$ cat src/rtl/dadda_sweep_if.sv
// Bundle between the sweep controller and its host / multiplier under test.
// The host side (master) requests sweeps and returns products; the controller side (slave) drives operands and reports.
interface dadda_sweep_if #(
  parameter int N = 8
);
  logic             start;
  logic             abort;
  logic [N-1:0]     mul_a;
  logic [N-1:0]     mul_b;
  logic [2*N-1:0]   mul_p;
  logic             busy;
  logic             done;
  logic [2*N:0]     err_count;
  logic [2*N-1:0]   max_ed;
  logic [4*N-1:0]   sum_ed;

  modport master (
    output start, abort, mul_p,
    input  mul_a, mul_b, busy, done, err_count, max_ed, sum_ed
  );

  modport slave (
    input  start, abort, mul_p,
    output mul_a, mul_b, busy, done, err_count, max_ed, sum_ed
  );
endinterface

$ cat src/rtl/dadda_sweep_ctrl.sv
// Exhaustive error-characterisation sweep for an approximate NxN multiplier:
// visits every (a,b) pair, waits MUL_LAT cycles, accumulates error statistics.
//
// state  | meaning
// IDLE   | results of last sweep held, waiting for start
// WAIT   | operands stable, letting the multiplier settle for MUL_LAT+1 cycles
// ACC    | compare returned product against exact one, step to next pair
// DONE   | one-cycle completion pulse
module dadda_sweep_ctrl #(
  parameter int N       = 8,
  parameter int MUL_LAT = 0
) (
  input  logic         clk,
  input  logic         rst,
  dadda_sweep_if.slave bus
);

  localparam int             CW    = (MUL_LAT > 0) ? $clog2(MUL_LAT + 1) : 1;
  localparam logic [CW-1:0]  LAT_C = CW'(MUL_LAT);
  localparam logic [N-1:0]   OP_MAX = '1;

  typedef enum logic [1:0] {S_IDLE, S_WAIT, S_ACC, S_DONE} state_e;

  state_e           state_q, state_d;
  logic [N-1:0]     a_q, a_d;
  logic [N-1:0]     b_q, b_d;
  logic [CW-1:0]    cnt_q, cnt_d;
  logic [2*N:0]     err_q, err_d;
  logic [2*N-1:0]   max_q, max_d;
  logic [4*N-1:0]   sum_q, sum_d;

  logic [2*N-1:0]   exact;
  logic [2*N-1:0]   ed;
  logic             last_pair;
  logic             busy, done;

  always_ff @(posedge clk or posedge rst) begin
    if (rst) begin
      state_q <= S_IDLE;
      a_q     <= '0;
      b_q     <= '0;
      cnt_q   <= '0;
      err_q   <= '0;
      max_q   <= '0;
      sum_q   <= '0;
    end else begin
      state_q <= state_d;
      a_q     <= a_d;
      b_q     <= b_d;
      cnt_q   <= cnt_d;
      err_q   <= err_d;
      max_q   <= max_d;
      sum_q   <= sum_d;
    end
  end

  assign last_pair = (a_q == OP_MAX) && (b_q == OP_MAX);

  always_comb begin
    state_d = state_q;
    case (state_q)
      S_IDLE: if (bus.start) state_d = S_WAIT;
      S_WAIT: begin
        if (bus.abort)           state_d = S_DONE;
        else if (cnt_q == LAT_C) state_d = S_ACC;
      end
      S_ACC: begin
        if (bus.abort || last_pair) state_d = S_DONE;
        else                        state_d = S_WAIT;
      end
      S_DONE:  state_d = S_IDLE;
      default: state_d = S_IDLE;
    endcase
  end

  always_comb begin
    busy = 1'b0;
    done = 1'b0;
    case (state_q)
      S_WAIT, S_ACC: busy = 1'b1;
      S_DONE:        done = 1'b1;
      default:       ;
    endcase
  end

  // Error distance is taken at full product width without wrap-around.
  always_comb begin
    exact = {{N{1'b0}}, a_q} * {{N{1'b0}}, b_q};
    ed    = (exact >= bus.mul_p) ? (exact - bus.mul_p) : (bus.mul_p - exact);
  end

  always_comb begin
    a_d   = a_q;
    b_d   = b_q;
    cnt_d = cnt_q;
    err_d = err_q;
    max_d = max_q;
    sum_d = sum_q;
    case (state_q)
      S_IDLE: begin
        if (bus.start) begin
          a_d   = '0;
          b_d   = '0;
          cnt_d = '0;
          err_d = '0;
          max_d = '0;
          sum_d = '0;
        end
      end
      S_WAIT: begin
        if (!bus.abort) cnt_d = cnt_q + 1'b1;
      end
      S_ACC: begin
        if (!bus.abort) begin
          err_d = err_q + {{(2*N){1'b0}}, (ed != '0)};
          max_d = (ed > max_q) ? ed : max_q;
          sum_d = sum_q + {{(2*N){1'b0}}, ed};
          if (!last_pair) begin
            a_d   = a_q + 1'b1;
            cnt_d = '0;
            if (a_q == OP_MAX) b_d = b_q + 1'b1;
          end
        end
      end
      default: ;
    endcase
  end

  assign bus.mul_a     = a_q;
  assign bus.mul_b     = b_q;
  assign bus.busy      = busy;
  assign bus.done      = done;
  assign bus.err_count = err_q;
  assign bus.max_ed    = max_q;
  assign bus.sum_ed    = sum_q;

endmodule

$ cat src/flat_wrapper.sv
// flat-port wrapper written by rule: the top's interface ports become plain ports
module dadda_sweep_ctrl_flat 
#(
  parameter int N       = 8,
  parameter int MUL_LAT = 0
)
  (clk, rst, bus_start, bus_abort, bus_mul_p, bus_mul_a, bus_mul_b, bus_busy, bus_done, bus_err_count, bus_max_ed, bus_sum_ed);
  dadda_sweep_if #(.N(N)) bus_i ();
  input  logic clk;
  input  logic rst;
  input wire logic [$bits(bus_i.start)-1:0] bus_start;
  input wire logic [$bits(bus_i.abort)-1:0] bus_abort;
  input wire logic [$bits(bus_i.mul_p)-1:0] bus_mul_p;
  output wire logic [$bits(bus_i.mul_a)-1:0] bus_mul_a;
  output wire logic [$bits(bus_i.mul_b)-1:0] bus_mul_b;
  output wire logic [$bits(bus_i.busy)-1:0] bus_busy;
  output wire logic [$bits(bus_i.done)-1:0] bus_done;
  output wire logic [$bits(bus_i.err_count)-1:0] bus_err_count;
  output wire logic [$bits(bus_i.max_ed)-1:0] bus_max_ed;
  output wire logic [$bits(bus_i.sum_ed)-1:0] bus_sum_ed;
  assign bus_i.start = bus_start;
  assign bus_i.abort = bus_abort;
  assign bus_i.mul_p = bus_mul_p;
  assign bus_mul_a = bus_i.mul_a;
  assign bus_mul_b = bus_i.mul_b;
  assign bus_busy = bus_i.busy;
  assign bus_done = bus_i.done;
  assign bus_err_count = bus_i.err_count;
  assign bus_max_ed = bus_i.max_ed;
  assign bus_sum_ed = bus_i.sum_ed;
  dadda_sweep_ctrl #(.N(N), .MUL_LAT(MUL_LAT)) u_core (.clk(clk), .rst(rst), .bus(bus_i));
endmodule
$ cat config.mk
export PLATFORM = ihp-sg13g2
export DESIGN_NAME = dadda_sweep_ctrl_flat
export DESIGN_NICKNAME = d
export VERILOG_FILES = /design/src/rtl/dadda_sweep_if.sv /design/src/rtl/dadda_sweep_ctrl.sv /design/src/flat_wrapper.sv
export SDC_FILE = /design/constraint.sdc
export NUM_CORES = 1
export LEC_CHECK = 0
export BUFFER_PORTS_ARGS = -buffer_cell sg13g2_buf_4
export CORE_MARGIN = 20
export CORE_UTILIZATION = 40
export CTS_CLUSTER_SIZE = 5
export DETAILED_ROUTE_END_ITERATION = 12
export PLACE_DENSITY_LB_ADDON = 0.3
export SETUP_SLACK_MARGIN = 0.02
export SLEW_MARGIN = 20
export SYNTH_ARGS = -nofsm -noshare
export SYNTH_HDL_FRONTEND = slang
export SYNTH_SLANG_ARGS = --single-unit
export TNS_END_PERCENT = 100
$ cat constraint.sdc
create_clock -name clk -period 5.1 [get_ports clk]
set_input_delay 1.02 -clock clk [delete_from_list [all_inputs] [get_ports clk]]
set_output_delay 1.02 -clock clk [all_outputs]
set_load 0.02 [all_outputs]
==> results of run 1 <==
path summary, 6_finish.rpt:
| check | to | slack [ns] | cells after the start |
|---|---|---|---|
| worst max-delay path | u_core.bus.sum_ed[21] | 0.16 | 36 |
| worst min-delay path | u_core.bus.err_count[6] | 0.33 | 2 |
| worst max register to register | u_core.bus.sum_ed[21] | 0.16 | 36 |
| worst min register to register | u_core.bus.err_count[6] | 0.33 | 2 |
| max in group asynchronous | u_core.bus.max_ed[3] | 3.32 | 5 |
| min in group asynchronous | u_core.state_q[1] | 1.08 | 2 |
Yosys cell counts, types with 21 or more instances:
library cell  number  share of area (%)
nor3_1            42                1.9
and3_1            21                1.3
nand2_1          199                7.0
nand3_1           96                4.2
a21oi_1           96                4.2
nor2_1           135                4.8
inv_1             76                2.0
buf_1            142                5.0
o21ai_1          156                6.9
buf_2             23                1.0
and2_1            60                2.6
a21o_1            47                2.9
a221oi_1          30                2.1
nand2b_1          35                1.5
mux2_1            27                2.4
a22oi_1           42                2.2
xnor2_1          117                8.3
or2_1             30                1.3
dfrbpq_1          84                 20
nand4_1           42                2.2
buf_8             21                2.4
xor2_1            60                4.2
layer usage:
| metal | vias to the layer above | global-route usage [%] |
|---|---|---|
| Metal1 | 6199 | - |
| Metal2 | 5331 | 18.4 |
| Metal3 | 278 | 13.2 |
| Metal4 | 0 | 0.120 |
| Metal5 | - | 0 |
final cells by class:
class	instances	area, µm²
clock inverters	12	65.3
clock buffers	17	749
inverters	76	414
flip-flops and latches	84	4130
repair buffers	380	3960
fillers	3187	27300
multi-input cells	1335	13900
where the power goes:
part / total, µW / switching, µW / internal, µW
registers: 1210 / 122 / 1090
clock network: 700 / 222 / 476
logic: 1060 / 627 / 432
total: 2970 / 971 / 2000
through the flow:
step / setup slack, ns / total power [µW] / instances / cell area [µm²]
global placement: -0.0370 / 2200 / 1766 / 21100
CTS: 0.0446 / 2920 / 1815 / 22000
floorplan: 0.175 / 1920 / 1706 / 20600
finish: 0.160 / 2970 / 1904 / 23200
global route: -0.136 / 3130 / 1904 / 23200
detailed placement: -0.132 / 2210 / 1766 / 21100
worst max-delay path, delay by kind of cell, from the launching register on:
family	cells	cell delay, ns
simple gates	8	0.86
xor+xnor	3	0.39
buf+inv	9	1.03
mux	2	0.43
compound gates	14	1.86
flops	1	0.22
sequential cells by signal (all words and copies together), names as in the netlist:
register / count
u_core.cnt_q: 1
u_core.bus.mul_a: 8
u_core.bus.sum_ed: 32
u_core.bus.max_ed: 16
u_core.bus.err_count: 17
u_core.state_q: 2
u_core.bus.mul_b: 8
repair_timing:
action / CTS / global route
pin swaps: 15 / 109
setup buffers: 20 / 89
endpoints found under the setup margin: 30 / 43
gates resized for setup: 2 / 100
cells by family (layout without fill, tap and decap cells):
logic type / count (synthesis) / in the layout
multiplexers: 32 / 32
AND/OR/NAND/NOR: 748 / 748
buffers and inverters: 287 / 485
AO/OA/AOI/OAI: 378 / 378
XOR/XNOR: 177 / 177
flip-flops: 84 / 84
==> summary.txt, run 1 <==
Status -> finished with violations
CP max stage delay -> 0.26 ns
Cts hold-fix bufs -> 0
Diode count -> 0
Netlist cell types -> 38
Critical Path AT -> 5.11 ns
Failing checks -> fanout limit
Most common cell after layout, fill and taps aside -> buf_1
Period utilization -> 96.9%
Port Buffers -> 102
Synthesis-to-layout area growth -> 12.9%
Initial antenna violation count -> 0
TritonCTS Sinks -> 84
Slew Limit Headroom -> 79.5%
Hold Vio Cnt, Final -> 0
CTS Buffer Depth -> 2
DR DRC count -> 0
Clock root cell -> buf_8
Slowest cell on crit path -> mux4_1
Worst hold start -> u_core.bus.err_count[6]
Dominant synthesized flop cell -> dfrbpq_1
Vias per std cell -> 6.20
Synth Cell Area -> 20600 µm²
Tap cells -> 0
DR WL Metal3 -> 20200 µm
Synthesized flop and latch total -> 84
Via count -> 11.8k
WP data required -> 5.27 ns
All-Layer GR Usage -> 7.80%
Nets -> 1914
Drt wl/cell -> 23.3 µm
# setup viols final -> 0
1st-iter DRT viols -> 543
CTS Buf Count -> 17
TritonRoute pass-1 iters -> 5
Max-fanout violation count -> 1
Wl on Metal2 -> 22500 µm
Vias in the first global route -> 11.2k
Worst setup path startpoint -> u_core.bus.mul_b[3]
GP Congestion -> 0.515
Post-Syn Nets -> 1726
Max-Cap Viols -> 0
Share of layout cells above drive strength 1 -> 13.0%
Chip height -> 267 µm
Reg clk slew, reported paths -> 0.03 ns
RSZ-0062 raised after global routing -> yes
Final Util -> 46.0%
Highest routed layer -> Metal4
Total Routed Length -> 44300 µm
Critical Path Start Type -> register
H-tree Lvls -> 4
Xor-xnor portion of the synthesized cell area -> 12.5%
DIE AREA -> 71100 µm²
F_max -> 202 MHz
Post-route setup TNS -> 0 ns
PD cells -> 128 nW/µm²
Chip width -> 267 µm
Worst skew pair latency -> 0.30 ns
Gate Count Post-Synth -> 1706
Max IR drop VDD -> 0.00485 V
Setup CP Type -> register to register
Core Area -> 50500 µm²
Worst min-delay path class -> register to register
Core Rows -> 59
Largest net degree at the start of global routing -> 17
Metal4 routed WL -> 1580 µm
HPWL reported at the end of detailed placement -> 35800 µm
Antenna Nets Post-Route -> 0
Leak pwr -> 1.82 µW
Largest family of logic cells by synthesized area -> simple AND/OR/NAND/NOR gates
Seq/Total Area, Yosys -> 20.0%
Multiplexer share of the synthesized area -> 3.22%
Top fanout value on the critical path -> 8
Slew of the pin with the lowest slew margin -> 0.514 ns
Clock Skew -> 0.0113 ns
Global-route wire length before repair -> 68400 µm
Syn Area/Cell -> 12.1 µm²
Compound-Gate Fraction of Synth Area -> 18.9%
Commonest non-fill, non-tap cells in the layout -> 216 x buf_1, 192 x nand2_1, 156 x o21ai_1
Final Critical Period -> 4.94 ns
GR Overflow Total -> 0
CTS tree -> done
Hold_ws -> 0.333 ns
Simple-gate share of the synthesized area -> 32.2%
Reg-to-Reg Start -> u_core.bus.mul_b[3]
YS warnings -> 1
Crit. End Element -> register
Final number of max-transition violations -> 0
Initial Util -> 40.7%
Total I/O pin count -> 103
(Power assumes the default switching activity.)
==> run 2, diff against run 1 <==
--- a/config.mk
+++ b/config.mk
@@ -11,4 +11,5 @@
 export CTS_CLUSTER_SIZE = 5
 export DETAILED_ROUTE_END_ITERATION = 12
+export MAX_ROUTING_LAYER = Metal4
 export PLACE_DENSITY_LB_ADDON = 0.3
 export SETUP_SLACK_MARGIN = 0.02
==> constraint.sdc (replaced) <==
create_clock -name clk -period 5.1 [get_ports clk]
set_input_delay 1.02 -clock clk [delete_from_list [all_inputs] [get_ports clk]]
set_output_delay 1.02 -clock clk [all_outputs]
set_load 0.05 [all_outputs]
==> run 2 against run 1 <==
  * The run still ends with fanout limit unresolved
  * Clock power is essentially flat
  * Non-clock buffer count shrank 1
  * Register-to-register slack is essentially flat
  * Critical endpoint unchanged
==> summary.txt, run 2 (synthesis results as in run 1) <==
Largest net degree at the start of global routing -> 17
Total I/O pin count -> 103
Leak pwr -> 1.82 µW
Reg2reg setup slack -> 0.17 ns
PD cells -> 134 nW/µm²
DR DRC count -> 0
H-tree Lvls -> 4
Metal4 routed WL -> 1490 µm
Reg2Reg Depth -> 36
TritonCTS Sinks -> 84
DR WL Metal3 -> 20000 µm
Reg-to-Reg Start -> u_core.bus.mul_b[3]
Reg clk slew, reported paths -> 0.03 ns
GR Overflow Total -> 0
Failing checks -> fanout limit
Vias per std cell -> 6.19
Combinational share of power -> 38.6%
All-Layer GR Usage -> 10.8%
F_max -> 203 MHz
Setup CP Type -> register to register
Worst min-delay path class -> register to register
Core Rows -> 59
Share of layout cells above drive strength 1 -> 13.0%
Number of flip-flops in the largest register -> 32
Most common cell after layout, fill and taps aside -> buf_1
1st-iter DRT viols -> 543
TritonRoute pass-1 iters -> 5
Period utilization -> 96.7%
Initial antenna violation count -> 0
Psw -> 1110 µW
Clock Skew -> 0.0111 ns
Diode count -> 0
Chip height -> 267 µm
# setup viols final -> 0
Max-Cap Viols -> 0
Sw Ratio -> 35.7%
Critical Path AT -> 5.11 ns
Slowest cell on crit path -> mux4_1
Final Util -> 45.9%
Max IR drop VDD -> 0.00489 V
Global-route wire length before repair -> 68500 µm
Drt wl/cell -> 23.2 µm
Tap cells -> 0
Antenna Nets Post-Route -> 0
HPWL reported at the end of detailed placement -> 35800 µm
Nets -> 1913
Dpl cells -> 1766
Slew Limit Headroom -> 79.8%
Hold Vio Cnt, Final -> 0
Finished Layout Cells -> 1903
Worst skew pair latency -> 0.30 ns
Port Buffers -> 102
Internal Pwr Total -> 2000 µW
Clk pwr share -> 22.5%
WP data required -> 5.28 ns
Vias in the first global route -> 11.2k
Flop pwr share -> 38.9%
Worst r2r dst -> u_core.bus.sum_ed[21]
Slew of the pin with the lowest slew margin -> 0.506 ns
Core Area -> 50500 µm²
Worst setup path startpoint -> u_core.bus.mul_b[3]
Via count -> 11.8k
Initial Util -> 40.7%
Top fanout value on the critical path -> 8
CTS tree -> done
Critical Path Start Type -> register
Status -> finished with violations
Max-fanout violation count -> 1
Crit. End Element -> register
Final Critical Period -> 4.93 ns
CTS Buffer Depth -> 2
Clock root cell -> buf_8
GP Congestion -> 0.637
CP max stage delay -> 0.26 ns
CTS Buf Count -> 17
Chip width -> 267 µm
Final number of max-transition violations -> 0
Commonest non-fill, non-tap cells in the layout -> 218 x buf_1, 191 x nand2_1, 156 x o21ai_1
Total power -> 3110 µW
RSZ-0062 raised after global routing -> yes
Capture point of the worst path -> u_core.bus.sum_ed[21]
Synthesis-to-layout area growth -> 12.7%
Total Routed Length -> 44100 µm
Wl on Metal2 -> 22600 µm
DIE AREA -> 71100 µm²
[run 2: cell types whose count changed in the layout (fill, tap and decap cells not counted), sizes merged]
cell  before  now
buf      397  396
[run 2: stage by stage]
step / area [µm²] / setup TNS, ns / setup WS (ns) / hold slack (ns)
finish: 23200 / 0 / 0.169 / 0.332
global route: 23200 / -2.54 / -0.145 / 0.354
CTS: 22000 / 0 / 0.0446 / 0.338
detailed placement: 21100 / -1.07 / -0.132 / 0.327
global placement: 21100 / -0.118 / -0.0370 / 0.324
floorplan: 20600 / 0 / 0.0577 / 0.379
[run 2: worst min path at each step]
| stage | start | endpoint | slack (ns) | depth (start not counted) |
|---|---|---|---|---|
| 6_report | u_core.bus.err_count[6] | u_core.bus.err_count[6] | 0.33 | 2 |
| 4_1_cts | u_core.bus.err_count[6] | u_core.bus.err_count[6] | 0.34 | 2 |
| 3_5_place_dp | u_core.bus.err_count[6] | u_core.bus.err_count[6] | 0.33 | 2 |
| 5_1_grt | u_core.bus.err_count[7] | u_core.bus.err_count[7] | 0.35 | 2 |
| 3_3_place_gp | u_core.bus.err_count[16] | u_core.bus.err_count[16] | 0.32 | 2 |
| 2_1_floorplan | u_core.cnt_q | u_core.cnt_q | 0.38 | 3 |
[run 2: critical path: cells and delay by family, from the launching register on]
family                 cells  cell delay (ns)
buffers and inverters      9             1.02
flip-flops                 1             0.22
AO/OA/AOI/OAI             14             1.86
XOR/XNOR                   3             0.39
multiplexers               2             0.43
AND/OR/NAND/NOR            8             0.85
[run 2: layout make-up]
cell class	count	area (µm²)
fill	3191	27400
sequential	84	4130
clock inverter	12	65.3
timing repair buffer	379	3910
multi-input combinational	1335	13900
inverter	76	414
clock buffer	17	749
[run 2: layer usage]
metal | vias to the layer above | GRT usage, % | share of wire (%)
Metal1 | 6194 | - | -
Metal3 | 241 | 13.1 | 45
Metal5 | - | - | 0
Metal4 | 0 | 0.247 | 3.4
Metal2 | 5337 | 18.4 | 51
[run 2: power by group through the flow]
| stage | registers, µW | clock network (µW) | logic (µW) |
|---|---|---|---|
| 4_1_cts | 1210 | 710 | 1140 |
| 3_3_place_gp | 1210 | 0 | 1130 |
| 5_1_grt | 1230 | 733 | 1310 |
| 2_1_floorplan | 1340 | 0 | 717 |
| 3_5_place_dp | 1220 | 0 | 1140 |
| 6_report | 1210 | 701 | 1200 |
[run 2: what timing repair did]
item                                    in CTS  in global routing
gates cloned                                 0                  0
resized for setup                            2                 99
endpoints found under the setup margin      30                 43
hold buffers                                 0                  0
pin swaps                                   15                109
setup buffers                               20                 88
hold endpoints to repair                     0                  0
==> run 3, diff against run 2 <==
CELL_PAD_IN_SITES_DETAIL_PLACEMENT = 0   (was unset)
CELL_PAD_IN_SITES_GLOBAL_PLACEMENT = 1   (was unset)
==> run 3 against run 2 <==
  * The flow still finishes with violations (fanout limit)
  * Critical path type unchanged
  * Clock-buffer cell count unchanged
  * Sequential cell count stayed put
  * Register-to-register slack gained 0.099 ns
  * Combinational power barely moved
  * Maximum frequency rose by 2.1%
  * Final area is 0.65% lower
  * Die area stayed put
  * Critical path depth is the same
  * Sequential share of layout area increased by 0.13 points
  * Utilization down 0.30 points
  * Worst hold slack better by 0.0028 ns
==> summary.txt, run 3 (synthesis results as in run 1) <==
Status -> finished with violations
Failing checks -> fanout limit
Worst skew pair latency -> 0.30 ns
Top Family by Delay on Critical Path -> compound AO/OA/AOI/OAI gates
Reg-to-Reg Start -> u_core.bus.mul_a[4]
Vias in the first global route -> 11.5k
Share of layout cells above drive strength 1 -> 13.1%
CTS Buffer Depth -> 2
Global-route wire length before repair -> 70200 µm
Max-Cap Viols -> 0
Drt wl/cell -> 23.8 µm
GP Congestion -> 0.645
Total I/O pin count -> 103
PD cells -> 135 nW/µm²
CP Depth -> 36
Final Cell Area -> 23000 µm²
Critical Path AT -> 5.00 ns
Largest net degree at the start of global routing -> 17
Initial antenna violation count -> 0
GR Overflow Total -> 0
Commonest non-fill, non-tap cells in the layout -> 214 x buf_1, 194 x nand2_1, 156 x o21ai_1
Max-fanout violation count -> 1
HPWL reported at the end of detailed placement -> 36500 µm
Reg clk slew, reported paths -> 0.03 ns
Chip width -> 267 µm
Placed cell areas -> 21000 µm²
Final Util -> 45.6%
DIE AREA -> 71100 µm²
# fillers -> 3240
Total power -> 3110 µW
Clock Skew -> 0.0101 ns
Slew Limit Headroom -> 81.4%
Core Rows -> 59
Critical Path Start Type -> register
Chip height -> 267 µm
Port Buffers -> 102
1st-iter DRT viols -> 454
Slowest cell on crit path -> dfrbpq_2
Clock root cell -> buf_8
Setup CP Type -> register to register
Final Critical Period -> 4.83 ns
Reg2reg setup slack -> 0.27 ns
CTS Buf Count -> 17
# setup viols final -> 0
TritonRoute pass-1 iters -> 4
Leak pwr -> 1.82 µW
WP data required -> 5.27 ns
Synthesis-to-layout area growth -> 12.0%
Worst setup path startpoint -> u_core.bus.mul_a[4]
Vias per std cell -> 6.12
Capture point of the worst path -> u_core.bus.sum_ed[17]
Period utilization -> 94.7%
Initial Util -> 40.7%
F_max -> 207 MHz
Most common cell after layout, fill and taps aside -> buf_1
Tap cells -> 0
CTS tree -> done
Reg2Reg Depth -> 36
Slew of the pin with the lowest slew margin -> 0.466 ns
Nets -> 1904
Via count -> 11.6k
Number of flip-flops in the largest register -> 32
TritonCTS Sinks -> 84
Worst min-delay path class -> register to register
Max IR drop VDD -> 0.00507 V
Crit. End Element -> register
RSZ-0062 raised after global routing -> yes
Hold Vio Cnt, Final -> 0
Final number of max-transition violations -> 0
Crit path buffers/inverters -> 10
Antenna Nets Post-Route -> 0
Core Area -> 50500 µm²
Diode count -> 0
All-Layer GR Usage -> 11.0%
H-tree Lvls -> 4
Worst r2r dst -> u_core.bus.sum_ed[17]
CP max stage delay -> 0.23 ns
DR DRC count -> 0
Total Routed Length -> 45100 µm
Top fanout value on the critical path -> 8
## run 3: final cells by class
type,count,area (µm²),area share [%]
inverter,76,415,1.80
clock buffer,17,749,3.26
sequential,84,4140,18.0
timing repair buffer,370,3720,16.2
multi-input combinational,1335,13900,60.5
clock inverter,12,65.3,0.284
## run 3: timing repair
item	4_1_cts	5_1_grt
hold buffers	0	0
setup buffers	11	91
endpoints found under the setup margin	33	45
resized for setup	7	90
pin swaps	12	96
## run 3: how the worst min path moves through the flow
stage	start	to	slack (ns)	cells past startpoint
after global routing	u_core.bus.err_count[8]	u_core.bus.err_count[8]	0.35	2
after CTS	u_core.bus.err_count[8]	u_core.bus.err_count[8]	0.34	2
after floorplan	u_core.cnt_q	u_core.cnt_q	0.38	3
after detailed placement	u_core.bus.err_count[8]	u_core.bus.err_count[8]	0.33	2
final	u_core.bus.err_count[8]	u_core.bus.err_count[8]	0.34	2
after global placement	u_core.bus.err_count[15]	u_core.bus.err_count[15]	0.32	2
## run 3: per-layer routing
| layer | vias up | track usage (%) | routed length (µm) |
|---|---|---|---|
| Metal1 | 6171 | - | - |
| Metal2 | 5256 | 18.5 | 23400 |
| Metal3 | 160 | 13.8 | 20800 |
| Metal4 | 0 | 0 | 900 |
| Metal5 | - | - | 0 |
## run 3: tightest hold or removal path, delay by kind of cell, from the launching register on
family           cells  cell delay, ns
flip-flops           1            0.19
AND/OR/NAND/NOR      1            0.03
XOR/XNOR             1            0.08
## run 3: power breakdown
group | internal [µW] | switching, µW | total (µW)
clock network | 477 | 229 | 707
logic | 423 | 765 | 1190
registers | 1090 | 124 | 1210
total | 1990 | 1120 | 3110
## run 3: stage by stage
stage / TNS, ns / std cells / hold slack (ns) / worst slack, ns
2_1_floorplan: 0 / 1706 / 0.379 / 0.0577
3_3_place_gp: -6.37 / 1763 / 0.323 / -0.366
3_5_place_dp: -6.46 / 1763 / 0.331 / -0.362
4_1_cts: 0 / 1803 / 0.340 / 0.0413
5_1_grt: -2.94 / 1894 / 0.350 / -0.133
6_report: 0 / 1894 / 0.335 / 0.269
